[src/rtl/nlfsr_pkg.sv]
`default_nettype none
// ============================================================================
//  Module      : nlfsr_pkg
//  Description : Shared types and helpers for the nlfsr_gen RNG block:
//                FSM state encoding, default tap sets for common widths and
//                a configuration sanity-check function.
//  Revision    : 1.0 - initial release
// ============================================================================
package nlfsr_pkg;

    // Two-state control FSM: a single LOAD cycle after reset, then RUN.
    typedef enum logic [0:0] {
        ST_LOAD = 1'b0,
        ST_RUN  = 1'b1
    } nlfsr_state_e;

    // Default tap sets for the widths the RNG datapath uses most.
    localparam int C_W4_TAP_X = 3;
    localparam int C_W4_TAP_A = 2;
    localparam int C_W4_TAP_B = 1;
    localparam int C_W8_TAP_X = 7;
    localparam int C_W8_TAP_A = 6;
    localparam int C_W8_TAP_B = 5;

    // Default tap index k (0 = XOR tap, 1 = first AND tap, 2 = second AND tap).
    // Other widths fall back to the top three state bits.
    function automatic int nlfsr_default_tap(input int width, input int k);
        if (width == 4) begin
            return (k == 0) ? C_W4_TAP_X : (k == 1) ? C_W4_TAP_A : C_W4_TAP_B;
        end else if (width == 8) begin
            return (k == 0) ? C_W8_TAP_X : (k == 1) ? C_W8_TAP_A : C_W8_TAP_B;
        end
        return width - 1 - k;
    endfunction

    // True when width, taps and decoder size form a legal configuration.
    function automatic bit nlfsr_cfg_ok(input int width, input int tap_x,
                                        input int tap_a, input int tap_b,
                                        input int dec_bits);
        bit ok;
        ok = (width >= 3) && (width <= 32);
        ok = ok && (tap_x >= 0) && (tap_x < width);
        ok = ok && (tap_a >= 0) && (tap_a < width);
        ok = ok && (tap_b >= 0) && (tap_b < width);
        ok = ok && (tap_x != tap_a) && (tap_x != tap_b) && (tap_a != tap_b);
        ok = ok && (dec_bits >= 1) && (dec_bits <= width);
        return ok;
    endfunction

endpackage : nlfsr_pkg
`default_nettype wire

[src/rtl/nlfsr_onehot_dec.sv]
`default_nettype none
// ============================================================================
//  Module      : nlfsr_onehot_dec
//  Description : Parametrised binary-to-one-hot decoder
//                (DEC_BITS select -> 2**DEC_BITS one-hot lines).
//  Revision    : 1.0 - initial release
// ============================================================================
module nlfsr_onehot_dec
    import nlfsr_pkg::*;
#(
    parameter int DEC_BITS = 3
) (
    input  logic [DEC_BITS-1:0]    sel,
    output logic [2**DEC_BITS-1:0] onehot
);

    // One comparator per output line; exactly one line matches sel.
    for (genvar i = 0; i < 2**DEC_BITS; i++) begin : g_bit
        assign onehot[i] = (sel == DEC_BITS'(i));
    end

endmodule : nlfsr_onehot_dec
`default_nettype wire

[src/rtl/nlfsr_gen.sv]
`default_nettype none
// ============================================================================
//  Module      : nlfsr_gen
//  Description : Parametrised nonlinear feedback shift register for the RNG
//                datapath. Seed load via ready/valid, pull-mode or
//                free-running output, automatic all-zero lock-up recovery and
//                one-hot decode of the low state bits.
//                Optional period monitor enabled by defining the macro
//                NLFSR_PERIOD_MON_EN (default build: monitor absent,
//                period/period_valid tied low).
//  Revision    : 1.0 - initial release
// ============================================================================
module nlfsr_gen
    import nlfsr_pkg::*;
#(
    parameter int               WIDTH        = 8,
    parameter int               TAP_X        = nlfsr_default_tap(WIDTH, 0),
    parameter int               TAP_A        = nlfsr_default_tap(WIDTH, 1),
    parameter int               TAP_B        = nlfsr_default_tap(WIDTH, 2),
    parameter int               DEC_BITS     = 3,
    parameter logic [WIDTH-1:0] DEFAULT_SEED = WIDTH'(1)
) (
    input  logic                   clk,
    input  logic                   reset,
    input  logic                   seed_valid,
    output logic                   seed_ready,
    input  logic [WIDTH-1:0]       seed,
    input  logic                   free_run,
    output logic                   rd_valid,
    input  logic                   rd_ready,
    output logic [WIDTH-1:0]       rd_data,
    output logic [2**DEC_BITS-1:0] onehot_out,
    output logic                   lockup,
    output logic [WIDTH:0]         period,
    output logic                   period_valid
);

    // Reject illegal tap/width/seed configurations at elaboration.
    if (!nlfsr_cfg_ok(WIDTH, TAP_X, TAP_A, TAP_B, DEC_BITS) || (DEFAULT_SEED == '0)) begin : g_cfg_error
        $error("nlfsr_gen: illegal WIDTH/TAP/DEC_BITS/DEFAULT_SEED configuration");
    end

    nlfsr_state_e     r_fsm;
    logic [WIDTH-1:0] r_state;
    logic             r_rd_valid;
    logic             r_seed_ready;
    logic             r_lockup;

    logic             w_fb;
    logic [WIDTH-1:0] w_step_val;
    logic             w_run;
    logic             w_seed_hs;
    logic             w_step;
    logic             w_zero_seed;
    logic [WIDTH-1:0] w_load_val;
    logic             w_lock;

    assign w_fb        = r_state[TAP_X] ^ (r_state[TAP_A] & r_state[TAP_B]);
    assign w_step_val  = {r_state[WIDTH-2:0], w_fb};
    assign w_run       = (r_fsm == ST_RUN);
    // seed_ready is only high in RUN, so a handshake implies RUN.
    assign w_seed_hs   = seed_valid & r_seed_ready;
    // free_run and an output transfer in the same cycle still give one step.
    assign w_step      = w_run & (free_run | (r_rd_valid & rd_ready));
    assign w_zero_seed = (seed == '0);
    assign w_load_val  = w_zero_seed ? DEFAULT_SEED : seed;
    // A seed handshake overrides recovery: the seed is already a fresh start.
    assign w_lock      = w_run & (r_state == '0) & ~w_seed_hs;

    // Control FSM and state register: seed > lock-up recovery > step.
    always_ff @(posedge clk) begin
        if (reset) begin
            r_fsm        <= ST_LOAD;
            r_state      <= DEFAULT_SEED;
            r_rd_valid   <= 1'b0;
            r_seed_ready <= 1'b0;
            r_lockup     <= 1'b0;
        end else begin
            r_lockup <= 1'b0;
            case (r_fsm)
                ST_LOAD: begin
                    r_fsm        <= ST_RUN;
                    r_rd_valid   <= 1'b1;
                    r_seed_ready <= 1'b1;
                end
                ST_RUN: begin
                    r_rd_valid   <= 1'b1;
                    r_seed_ready <= 1'b1;
                    if (w_seed_hs) begin
                        r_state  <= w_load_val;
                        r_lockup <= w_zero_seed;
                    end else if (w_lock) begin
                        r_state  <= DEFAULT_SEED;
                        r_lockup <= 1'b1;
                    end else if (w_step) begin
                        r_state  <= w_step_val;
                    end
                end
                default: begin
                    r_fsm <= ST_LOAD;
                end
            endcase
        end
    end

    assign rd_data    = r_state;
    assign rd_valid   = r_rd_valid;
    assign seed_ready = r_seed_ready;
    assign lockup     = r_lockup;

    nlfsr_onehot_dec #(
        .DEC_BITS (DEC_BITS)
    ) u_dec (
        .sel    (r_state[DEC_BITS-1:0]),
        .onehot (onehot_out)
    );

`ifdef NLFSR_PERIOD_MON_EN
    localparam logic [WIDTH:0] C_CNT_ONE = 1;

    logic [WIDTH:0]   r_cnt;
    logic [WIDTH:0]   r_period;
    logic [WIDTH-1:0] r_ref;
    logic             r_period_valid;

    // Period monitor: count steps since the reference state was last seen.
    // A saturated count means the reference was lost; its return clears the
    // counter without reporting a bogus period.
    always_ff @(posedge clk) begin
        if (reset) begin
            r_cnt          <= '0;
            r_period       <= '0;
            r_ref          <= DEFAULT_SEED;
            r_period_valid <= 1'b0;
        end else begin
            r_period_valid <= 1'b0;
            if (w_seed_hs) begin
                r_cnt <= '0;
                r_ref <= w_load_val;
            end else if (w_lock) begin
                r_cnt <= '0;
                r_ref <= DEFAULT_SEED;
            end else if (w_step) begin
                if (w_step_val == r_ref) begin
                    r_cnt <= '0;
                    if (r_cnt != '1) begin
                        r_period       <= r_cnt + C_CNT_ONE;
                        r_period_valid <= 1'b1;
                    end
                end else if (r_cnt != '1) begin
                    r_cnt <= r_cnt + C_CNT_ONE;
                end
            end
        end
    end

    assign period       = r_period;
    assign period_valid = r_period_valid;
`else
    assign period       = '0;
    assign period_valid = 1'b0;
`endif

endmodule : nlfsr_gen
`default_nettype wire

[config.mk]
export PLATFORM = asap7
export DESIGN_NAME = nlfsr_gen
export DESIGN_NICKNAME = d
export VERILOG_FILES = /design/src/rtl/nlfsr_pkg.sv /design/src/rtl/nlfsr_onehot_dec.sv /design/src/rtl/nlfsr_gen.sv
export SDC_FILE = /design/constraint.sdc
export NUM_CORES = 1
export LEC_CHECK = 0
export BUFFER_PORTS_ARGS = -buffer_cell BUFx2_ASAP7_75t_R
export CAP_MARGIN = 15
export CORE_MARGIN = 1
export CORE_UTILIZATION = 35
export CORNER = TC
export DETAILED_ROUTE_END_ITERATION = 16
export PLACE_DENSITY_LB_ADDON = 0.2
export SLEW_MARGIN = 15
export SYNTH_ARGS = -nofsm -noshare
export SYNTH_HDL_FRONTEND = slang
export SYNTH_SLANG_ARGS = --single-unit
[constraint.sdc]
# times in ps, capacitances in fF
create_clock -name clk -period 600 [get_ports clk]
set_input_delay 30 -clock clk [delete_from_list [all_inputs] [get_ports clk]]
set_output_delay 30 -clock clk [all_outputs]
set_load 5 [all_outputs]
==> impl_metrics.py, run 1 <==
metrics = {
    "pwr": {
        "leakage_nw": 10.06,
        "power_density_nw_per_um2": 4375,
        "design_power_total_w": 0.00006124,
        "max-vdd-ir-drop_uv": 1534,
    },
    "clocking": {
        "post-cts-setup-buffer-count": 0,
        "tritoncts": "built",
        "htreeDepth": 1,
        "cts.repair.resized": 0,
        "clkTransAtPathRegs_ps": 22,
        "post_cts_hold_buffer_count": 0,
        "ctsRootBufferMaster": "BUFx2",
        "numClockSinks": 10,
        "cts_buffer_depth": 2,
        "clock_latency_at_the_later_pin_of_the_worst_skew_pair_ps": 40,
        "cts_buffers": 3,
    },
    "route": {
        "detail_route.iter0.violations": 7,
        "routed_length_per_instance_um": 1.441,
        "routed-wl-m3_um": 95,
        "detail_route.wirelength.m2_um": 83,
        "detail_route.first_pass.iterations": 2,
        "route.antenna.remaining_nets": 0,
        "postRouteWirelength_um": 232,
        "topRoutingLayerUsed": "M5",
        "routed_via_density": 5.429,
        "routed-via-count": 874,
        "detail_route.drc_violations": 0,
        "routed-wl-m4_um": 36,
    },
    "synth": {
        "synth_async_sr_flop_share": 0,
        "synth_cell_type_count": 20,
        "ys_top_cells_by_area": "DFFHQNx1, AOI211x1, AND3x1",
        "synth_common_cells": "AND3x1, BUFx2, INVx1",
        "syn_area_um2": 11.01,
        "yosysTopAreaCell": "DFFHQNx1",
        "synth-warning-count": 1,
        "sequential_cell_area_fraction_in_the_yosys_report": 0.2649,
        "ys_seq_elements": 10,
        "syn-instance-count": 92,
        "synthesis.area_per_instance_um2": 0.1197,
        "postSynth.topFlopCell": "DFFHQNx1",
        "synth_largest_type_area_fraction": 0.2649,
    },
    "worst_hold_path": {
        "hold_path.class": "input pin to register",
    },
    "die": {
        "die_width_um": 7.608,
        "fp-row-count": 20,
        "die_height_um": 7.608,
        "fp.coreArea_um2": 30.03,
        "ioPinCount": 42,
        "initial_utilization": 0.3665,
        "die_area_um2": 57.88,
    },
    "sta": {
        "fmax_ghz": 3.820,
        "hold_viol": 0,
        "timing.final.setup_violations": 0,
        "grt_setup_unrepaired": "no",
        "slew-limit-headroom": 0.6758,
        "tightest_slew_ps": 103.8,
        "fin_crit_sh": 0.4363,
        "period_minus_slack_ps": 261.8,
        "slew_violations": 0,
        "clock_skew_ps": 2.484,
        "post_route_setup_tns_ps": 0,
    },
    "critical_path": {
        "critPathRequiredTime_ps": 627,
        "arrival_ps": 289,
        "critical_path_class": "register to register",
        "timing.critical_path.to_type": "register",
        "startpoint_type": "register",
        "crit_chain": "INVx2, NAND2x1, OR5x1, AOI21x1",
        "crit_fanout": 12,
        "cp_slowest_stage_delay_ps": 93,
        "critical_path.slowest_cell": "DFFHQNx1",
    },
    "final_layout": {
        "areaGrowthSynthToFinish_pct": 27.15,
        "stdcell_count": 161,
        "layout.core_utilization": 0.4660,
        "final-seq-area_um2": 2.916,
        "fill_cells": 162,
        "design.final.nets": 135,
        "layout-drive-gt1-share": 0.3884,
        "insertedDiodeCount": 0,
        "multi_input_area_um2": 6.342,
    },
    "global_routing": {
        "gr-usage-all-layers": 0.05081,
        "grt_start_max_net_pins": 13,
        "grt_pass1_wl_um": 379,
        "first_global_vias": 856,
        "grt_overflow_total": 0,
    },
    "placed_design": {
        "cells_after_dpl": 157,
        "dp_hpwl_um": 194.8,
        "gp_routability_congestion": 0.4775,
        "port_buffers": 31,
    },
    "run_status": {
        "status": "finished, final reports clean",
    },
    "job": {
        "drv.max_cap_violation_count": 0,
    },
}
[logic make-up (layout without fill, tap and decap cells)]
group / after synthesis / count (layout) / synth area share
AO/OA/AOI/OAI: 26 / 26 / 0.3113
AND/OR/NAND/NOR: 27 / 27 / 0.2503
other: 1 / 10 / 0.003974
buffers and inverters: 27 / 47 / 0.1550
flip-flops: 10 / 10 / 0.2649
XOR/XNOR: 1 / 1 / 0.01457
[placed cells by master (no fill, tap or decap)]
cell type / instances
BUFx2: 34
NOR2x2: 1
BUFx4f: 1
OR5x1: 2
DFFHQNx1: 10
INVx1: 11
TIELOx1: 10
OR2x2: 1
AND3x1: 14
NAND2x1: 2
AND5x2: 1
OA21x2: 7
AOI211x1: 8
XNOR2x2: 1
AOI21x1: 10
OR3x1: 4
NOR3x1: 1
NOR2x1: 1
AO221x1: 1
INVx2: 1
[per-stage QoR]
stage / worst slack [ps] / area (um^2) / hold slack (ps)
3_5_place_dp: 335.9 / 13.66 / 61.25
3_3_place_gp: 340.1 / 13.66 / 61.45
6_report: 338.2 / 14.00 / 15.82
5_1_grt: 325.9 / 14.00 / 15.78
4_1_cts: 337.2 / 14.00 / 15.01
2_1_floorplan: 370.3 / 11.40 / 45.66
[sequential cells by signal, indices dropped and copies added (netlist names)]
signal	flops
rd_data	8
lockup	1
seed_ready	1
[layer usage]
metal  up-vias  GRT usage
M7           -          0
M6           0          0
M5           0    0.02742
M4          20    0.03534
M3          65    0.08632
M2         430     0.1050
M1         359          -
[report_power, final]
part           internal [W]  switching (W)  leakage [nW]
combinational    0.00000799      0.0000142          7.47
clock            0.00000815     0.00000744         0.341
sequential        0.0000213     0.00000217          2.25
[worst paths after layout]
path	end	slack, ps	cells past startpoint	startpoint
worst min-delay path	seed_ready$_DFF_P_	16	2	reset
worst min register to register	rd_data[4]$_SDFFE_PP0P_	76	2	rd_data[4]$_SDFFE_PP0P_
worst max-delay path	lockup$_SDFF_PP0_	338	4	seed_ready$_DFF_P_
worst max register to register	lockup$_SDFF_PP0_	338	4	seed_ready$_DFF_P_
[area by class of cell]
class                   count  share of cell area
multi-input cells          54              0.4531
flip-flops and latches     10              0.2083
repair buffers             31              0.1615
well taps                  40             0.08333
inverters                  12             0.03854
tie cells                  10             0.03125
clock buffers               4             0.02396
[worst max-delay path, delay by kind of cell (launching register included)]
family          cells  cell delay [ps]
compound gates      1               13
buf+inv             1               43
flops               1               93
simple gates        2               99
Power figures use the tool's default switching activity.
==> run 2: changes to the inputs <==
Clock period 600 ps to 225 ps, I/O delays scaled along.
==> impl_metrics.py, run 2 (synthesis gave the netlist of run 1 again) <==
metrics = {
    "job": {
        "drv.max_cap_violation_count": 0,
    },
    "critical_path": {
        "critical_path_class": "register to output pin",
        "timing.critical_path.to_type": "output pin",
        "timing.reg2reg.setup_slack_ps": 15,
        "arrival_ps": 204,
        "regToRegEndpoint": "rd_data[0]$_SDFFE_PP1P_",
        "ff2ff_path_depth": 4,
        "rr_startpoint": "rd_data[4]$_SDFFE_PP0P_",
        "crit_fanout": 6,
        "worst_setup_startpoint": "rd_data[0]$_SDFFE_PP1P_",
        "critPathRequiredTime_ps": 214,
        "critical_path.endpoint": "onehot_out[1]",
        "startpoint_type": "register",
    },
    "sta": {
        "fmax_ghz": 4.639,
        "slew-limit-headroom": 0.8319,
        "post_route_setup_tns_ps": 0,
        "hold_viol": 0,
        "timing.final.setup_violations": 0,
        "grt_setup_unrepaired": "no",
        "whs_ps": 2.433,
        "fin_crit_sh": 0.9580,
        "slew_violations": 0,
        "period_minus_slack_ps": 215.5,
        "clock_skew_ps": 2.738,
        "tightest_slew_ps": 53.79,
    },
    "die": {
        "fp.coreArea_um2": 30.03,
        "die_width_um": 7.608,
        "fp-row-count": 20,
        "die_height_um": 7.608,
        "initial_utilization": 0.3665,
        "die_area_um2": 57.88,
        "ioPinCount": 42,
    },
    "placed_design": {
        "dp_hpwl_um": 209.9,
        "cells_after_dpl": 167,
        "port_buffers": 31,
        "gp_routability_congestion": 0.4922,
    },
    "global_routing": {
        "gr-usage-all-layers": 0.05267,
        "first_global_vias": 949,
        "grt_pass1_wl_um": 397,
        "grt_start_max_net_pins": 12,
        "grt_overflow_total": 0,
    },
    "route": {
        "route.antenna.remaining_nets": 0,
        "detail_route.iter0.violations": 18,
        "detail_route.drc_violations": 0,
        "routed_via_density": 5.302,
        "postRouteWirelength_um": 242,
        "routed-wl-m3_um": 104,
        "routed_length_per_instance_um": 1.407,
        "detail_route.wirelength.m2_um": 85,
        "routed-via-count": 912,
        "detail_route.first_pass.iterations": 2,
        "routed-wl-m4_um": 35,
    },
    "clocking": {
        "clkTransAtPathRegs_ps": 18,
        "ctsRootBufferMaster": "BUFx2",
        "numClockSinks": 10,
        "post-cts-setup-buffer-count": 0,
        "cts_buffers": 3,
        "cts_buffer_depth": 2,
        "clock_latency_at_the_later_pin_of_the_worst_skew_pair_ps": 39,
        "tritoncts": "built",
        "htreeDepth": 1,
    },
    "final_layout": {
        "commonest_cells_after_routing_fill_and_taps_aside": "BUFx2, AND3x1, INVx1, AOI21x1",
        "insertedDiodeCount": 0,
        "number_of_flip_flops_under_the_largest_register_name": 8,
        "areaGrowthSynthToFinish_pct": 35.76,
        "layout-drive-gt1-share": 0.4318,
        "fill_cells": 179,
        "design.final.nets": 147,
        "layout_commonest_cell": "BUFx2",
        "stdcell_count": 172,
    },
    "pwr": {
        "p_seq_frac": 0.374,
        "leakage_nw": 11.37,
        "max-vdd-ir-drop_uv": 4404,
        "p_sw_w": 0.00006253,
        "design_power_total_w": 0.0001592,
        "power_density_nw_per_um2": 10650,
        "share_comb_of_total_power": 0.432,
        "power.share.switching": 0.3928,
        "p_int_w": 0.00009663,
        "power.clock.fraction": 0.194,
    },
    "run_status": {
        "status": "finished, final reports clean",
    },
    "worst_hold_path": {
        "hold_path.class": "input pin to register",
    },
}
-- run 2: repair_timing --
action | in CTS | in global routing
hold endpoints to repair | 4 | 0
hold buffers | 1 | 0
setup endpoints to repair | 0 | 4
resized for setup | 0 | 0
-- run 2: cell type report --
class | instances | area, um^2 | area share
Tap cell | 40 | 1.166 | 0.07805
Clock buffer | 3 | 0.2187 | 0.01463
Tie cell | 10 | 0.4374 | 0.02927
Multi-Input combinational cell | 55 | 6.459 | 0.4322
Sequential cell | 10 | 2.916 | 0.1951
Inverter | 12 | 0.5395 | 0.03610
Timing Repair Buffer | 42 | 3.208 | 0.2146
-- run 2: worst min path at each step --
stage | startpoint | to | slack (ps) | depth (start not counted)
4_1_cts | seed[0] | lockup$_SDFF_PP0_ | 2 | 3
3_5_place_dp | reset | seed_ready$_DFF_P_ | 44 | 2
2_1_floorplan | seed[5] | lockup$_SDFF_PP0_ | 27 | 2
6_report | seed[0] | lockup$_SDFF_PP0_ | 2 | 3
3_3_place_gp | reset | seed_ready$_DFF_P_ | 43 | 2
5_1_grt | seed[0] | lockup$_SDFF_PP0_ | 3 | 3
-- run 2: power by group through the flow --
stage,sequential (W),combinational [W],clock (W)
global route,0.0000597,0.0000720,0.0000325
finish,0.0000595,0.0000688,0.0000308
floorplan,0.0000630,0.0000510,0
detailed placement,0.0000614,0.0000681,0
CTS,0.0000596,0.0000685,0.0000314
global placement,0.0000614,0.0000679,0
-- run 2: stage by stage --
step	setup slack, ps	utilization	cell area [um^2]
6_report	9.456	0.4976	14.94
5_1_grt	1.034	0.4976	14.94
4_1_cts	5.090	0.4937	14.83
3_5_place_dp	3.532	0.4840	14.54
3_3_place_gp	9.564	0.4840	14.54
2_1_floorplan	-4.688	-	11.40
-- run 2: worst max-delay path: stages, from the launching register on --
cell and delay [ps]:
DFFHQNx1 55, BUFx3 26, INVx1 25, AND3x1 31, BUFx2 28
-- run 2: layer usage --
metal  GRT usage  up-vias  part of all wire
M4       0.03180       18              0.14
M1             -      384                 -
M7             0        -                 0
M3       0.09989       58              0.43
M2        0.1012      452              0.35
M6             0        0                 0
M5       0.02814        0             0.062
==> run 3: changes to the inputs <==
Settings changed: CORE_UTILIZATION 35 to 40.
==> impl_metrics.py, run 3 (synthesis gave the netlist of run 1 again) <==
metrics = {
    "clocking": {
        "clock_latency_at_the_later_pin_of_the_worst_skew_pair_ps": 39,
        "numClockSinks": 10,
        "tritoncts": "built",
        "htreeDepth": 1,
        "cts_buffer_depth": 2,
        "post-cts-setup-buffer-count": 0,
        "clkTransAtPathRegs_ps": 18,
        "cts_buffers": 3,
        "ctsRootBufferMaster": "BUFx2",
    },
    "final_layout": {
        "finish.instance_area_um2": 14.90,
        "design.final.nets": 147,
        "layout.core_utilization": 0.5603,
        "multi_input_area_um2": 6.459,
        "number_of_flip_flops_under_the_largest_register_name": 8,
        "commonest_cells_after_routing_fill_and_taps_aside": "BUFx2, AND3x1, AOI21x1",
        "stdcell_count": 170,
        "layout_commonest_cell": "BUFx2",
        "fill_cells": 163,
        "layout-drive-gt1-share": 0.4394,
        "areaGrowthSynthToFinish_pct": 35.36,
        "insertedDiodeCount": 0,
        "final-seq-area_um2": 2.916,
    },
    "critical_path": {
        "cp_slowest_stage_delay_ps": 54,
        "crit_fanout": 6,
        "startpoint_type": "register",
        "timing.critical_path.to_type": "output pin",
        "critPathRequiredTime_ps": 214,
        "critical_path.slowest_cell": "DFFHQNx1",
        "path_delay_family": "buffers and inverters",
        "cp.buffers_inverters": 3,
        "crit_chain": "BUFx3, INVx1, AND3x1, BUFx2",
        "critical_path_class": "register to output pin",
        "arrival_ps": 200,
    },
    "global_routing": {
        "grt_start_max_net_pins": 12,
        "grt_pass1_wl_um": 389,
        "grt_overflow_total": 0,
        "first_global_vias": 931,
        "gr-usage-all-layers": 0.05944,
    },
    "placed_design": {
        "port_buffers": 31,
        "dp_hpwl_um": 209,
        "gp_routability_congestion": 0.4917,
        "cells_after_dpl": 165,
        "post_placement_cell_area_um2": 14.48,
    },
    "sta": {
        "slew-limit-headroom": 0.8295,
        "hold_viol": 0,
        "period_minus_slack_ps": 211.4,
        "tightest_slew_ps": 54.55,
        "whs_ps": 2.478,
        "slew_violations": 0,
        "timing.final.setup_violations": 0,
        "fmax_ghz": 4.729,
        "fin_crit_sh": 0.9397,
        "grt_setup_unrepaired": "no",
        "clock_skew_ps": 2.062,
    },
    "die": {
        "die_width_um": 7.245,
        "fp.coreArea_um2": 26.59,
        "initial_utilization": 0.4139,
        "die_area_um2": 52.49,
        "ioPinCount": 42,
        "die_height_um": 7.245,
        "fp-row-count": 19,
    },
    "route": {
        "route.antenna.remaining_nets": 0,
        "detail_route.first_pass.iterations": 2,
        "postRouteWirelength_um": 248,
        "topRoutingLayerUsed": "M5",
        "routed-via-count": 957,
        "detail_route.drc_violations": 0,
        "detail_route.iter0.violations": 11,
        "routed-wl-m4_um": 34,
        "detail_route.wirelength.m2_um": 86,
        "routed-wl-m3_um": 111,
        "routed_via_density": 5.629,
        "routed_length_per_instance_um": 1.459,
    },
    "pwr": {
        "leakage_nw": 11.40,
        "power_density_nw_per_um2": 10700,
        "max-vdd-ir-drop_uv": 4353,
    },
    "run_status": {
        "status": "finished, final reports clean",
    },
    "worst_hold_path": {
        "hold_path.class": "input pin to register",
    },
    "job": {
        "drv.max_cap_violation_count": 0,
    },
}
run 3: cell types whose count changed in the layout (fill, tap and decap cells not counted):
cell   change
INVx2      +1
INVx1      -1
run 3: path summary, 6_finish.rpt:
check	from	to	slack (ps)	cells after the start
worst max-delay path	rd_data[2]$_SDFFE_PP0P_	onehot_out[5]	14	4
worst min-delay path	seed[0]	lockup$_SDFF_PP0_	2	3
worst max register to register	rd_data[3]$_SDFFE_PP0P_	rd_data[0]$_SDFFE_PP1P_	16	4
worst min register to register	rd_data[4]$_SDFFE_PP0P_	rd_data[4]$_SDFFE_PP0P_	76	2
run 3: layer usage:
metal	GRT usage	vias to the layer above
M1	-	384
M2	0.1181	485
M3	0.1068	67
M4	0.03412	21
M5	0.03654	0
M6	0	0
M7	0	-
run 3: power breakdown:
group / leakage (nW) / switching, W / internal [W] / total, W
Clock: 0.205 / 0.0000167 / 0.0000137 / 0.0000305
Combinational: 8.94 / 0.0000432 / 0.0000260 / 0.0000692
Sequential: 2.25 / 0.00000273 / 0.0000570 / 0.0000597
run 3: per-stage QoR:
step | setup WS [ps] | total power (W) | setup TNS [ps]
after floorplan | -4.688 | 0.0001140 | -4.688
after global placement | 9.896 | 0.0001291 | 0
after detailed placement | 4.818 | 0.0001294 | 0
after CTS | 6.355 | 0.0001590 | 0
after global routing | 3.986 | 0.0001649 | 0
final | 13.56 | 0.0001594 | 0
run 3: what timing repair did:
action | 4_1_cts | 5_1_grt
endpoints found under the setup margin | 0 | 2
hold endpoints to repair | 6 | 0
gates resized for setup | 0 | 1
hold buffers | 1 | 0
run 3: area by class of cell:
cell class	count	share of cell area
Clock buffer	3	0.01468
Inverter	12	0.03718
Multi-Input combinational cell	55	0.4335
Sequential cell	10	0.1957
Tap cell	38	0.07436
Tie cell	10	0.02935
Timing Repair Buffer	42	0.2153
run 3: worst register-to-register path: stages (launching register included):
cell and delay [ps]:
DFFHQNx1 62, AND5x2 51, AOI21x1 29, OR2x2 32
AO221x1 30
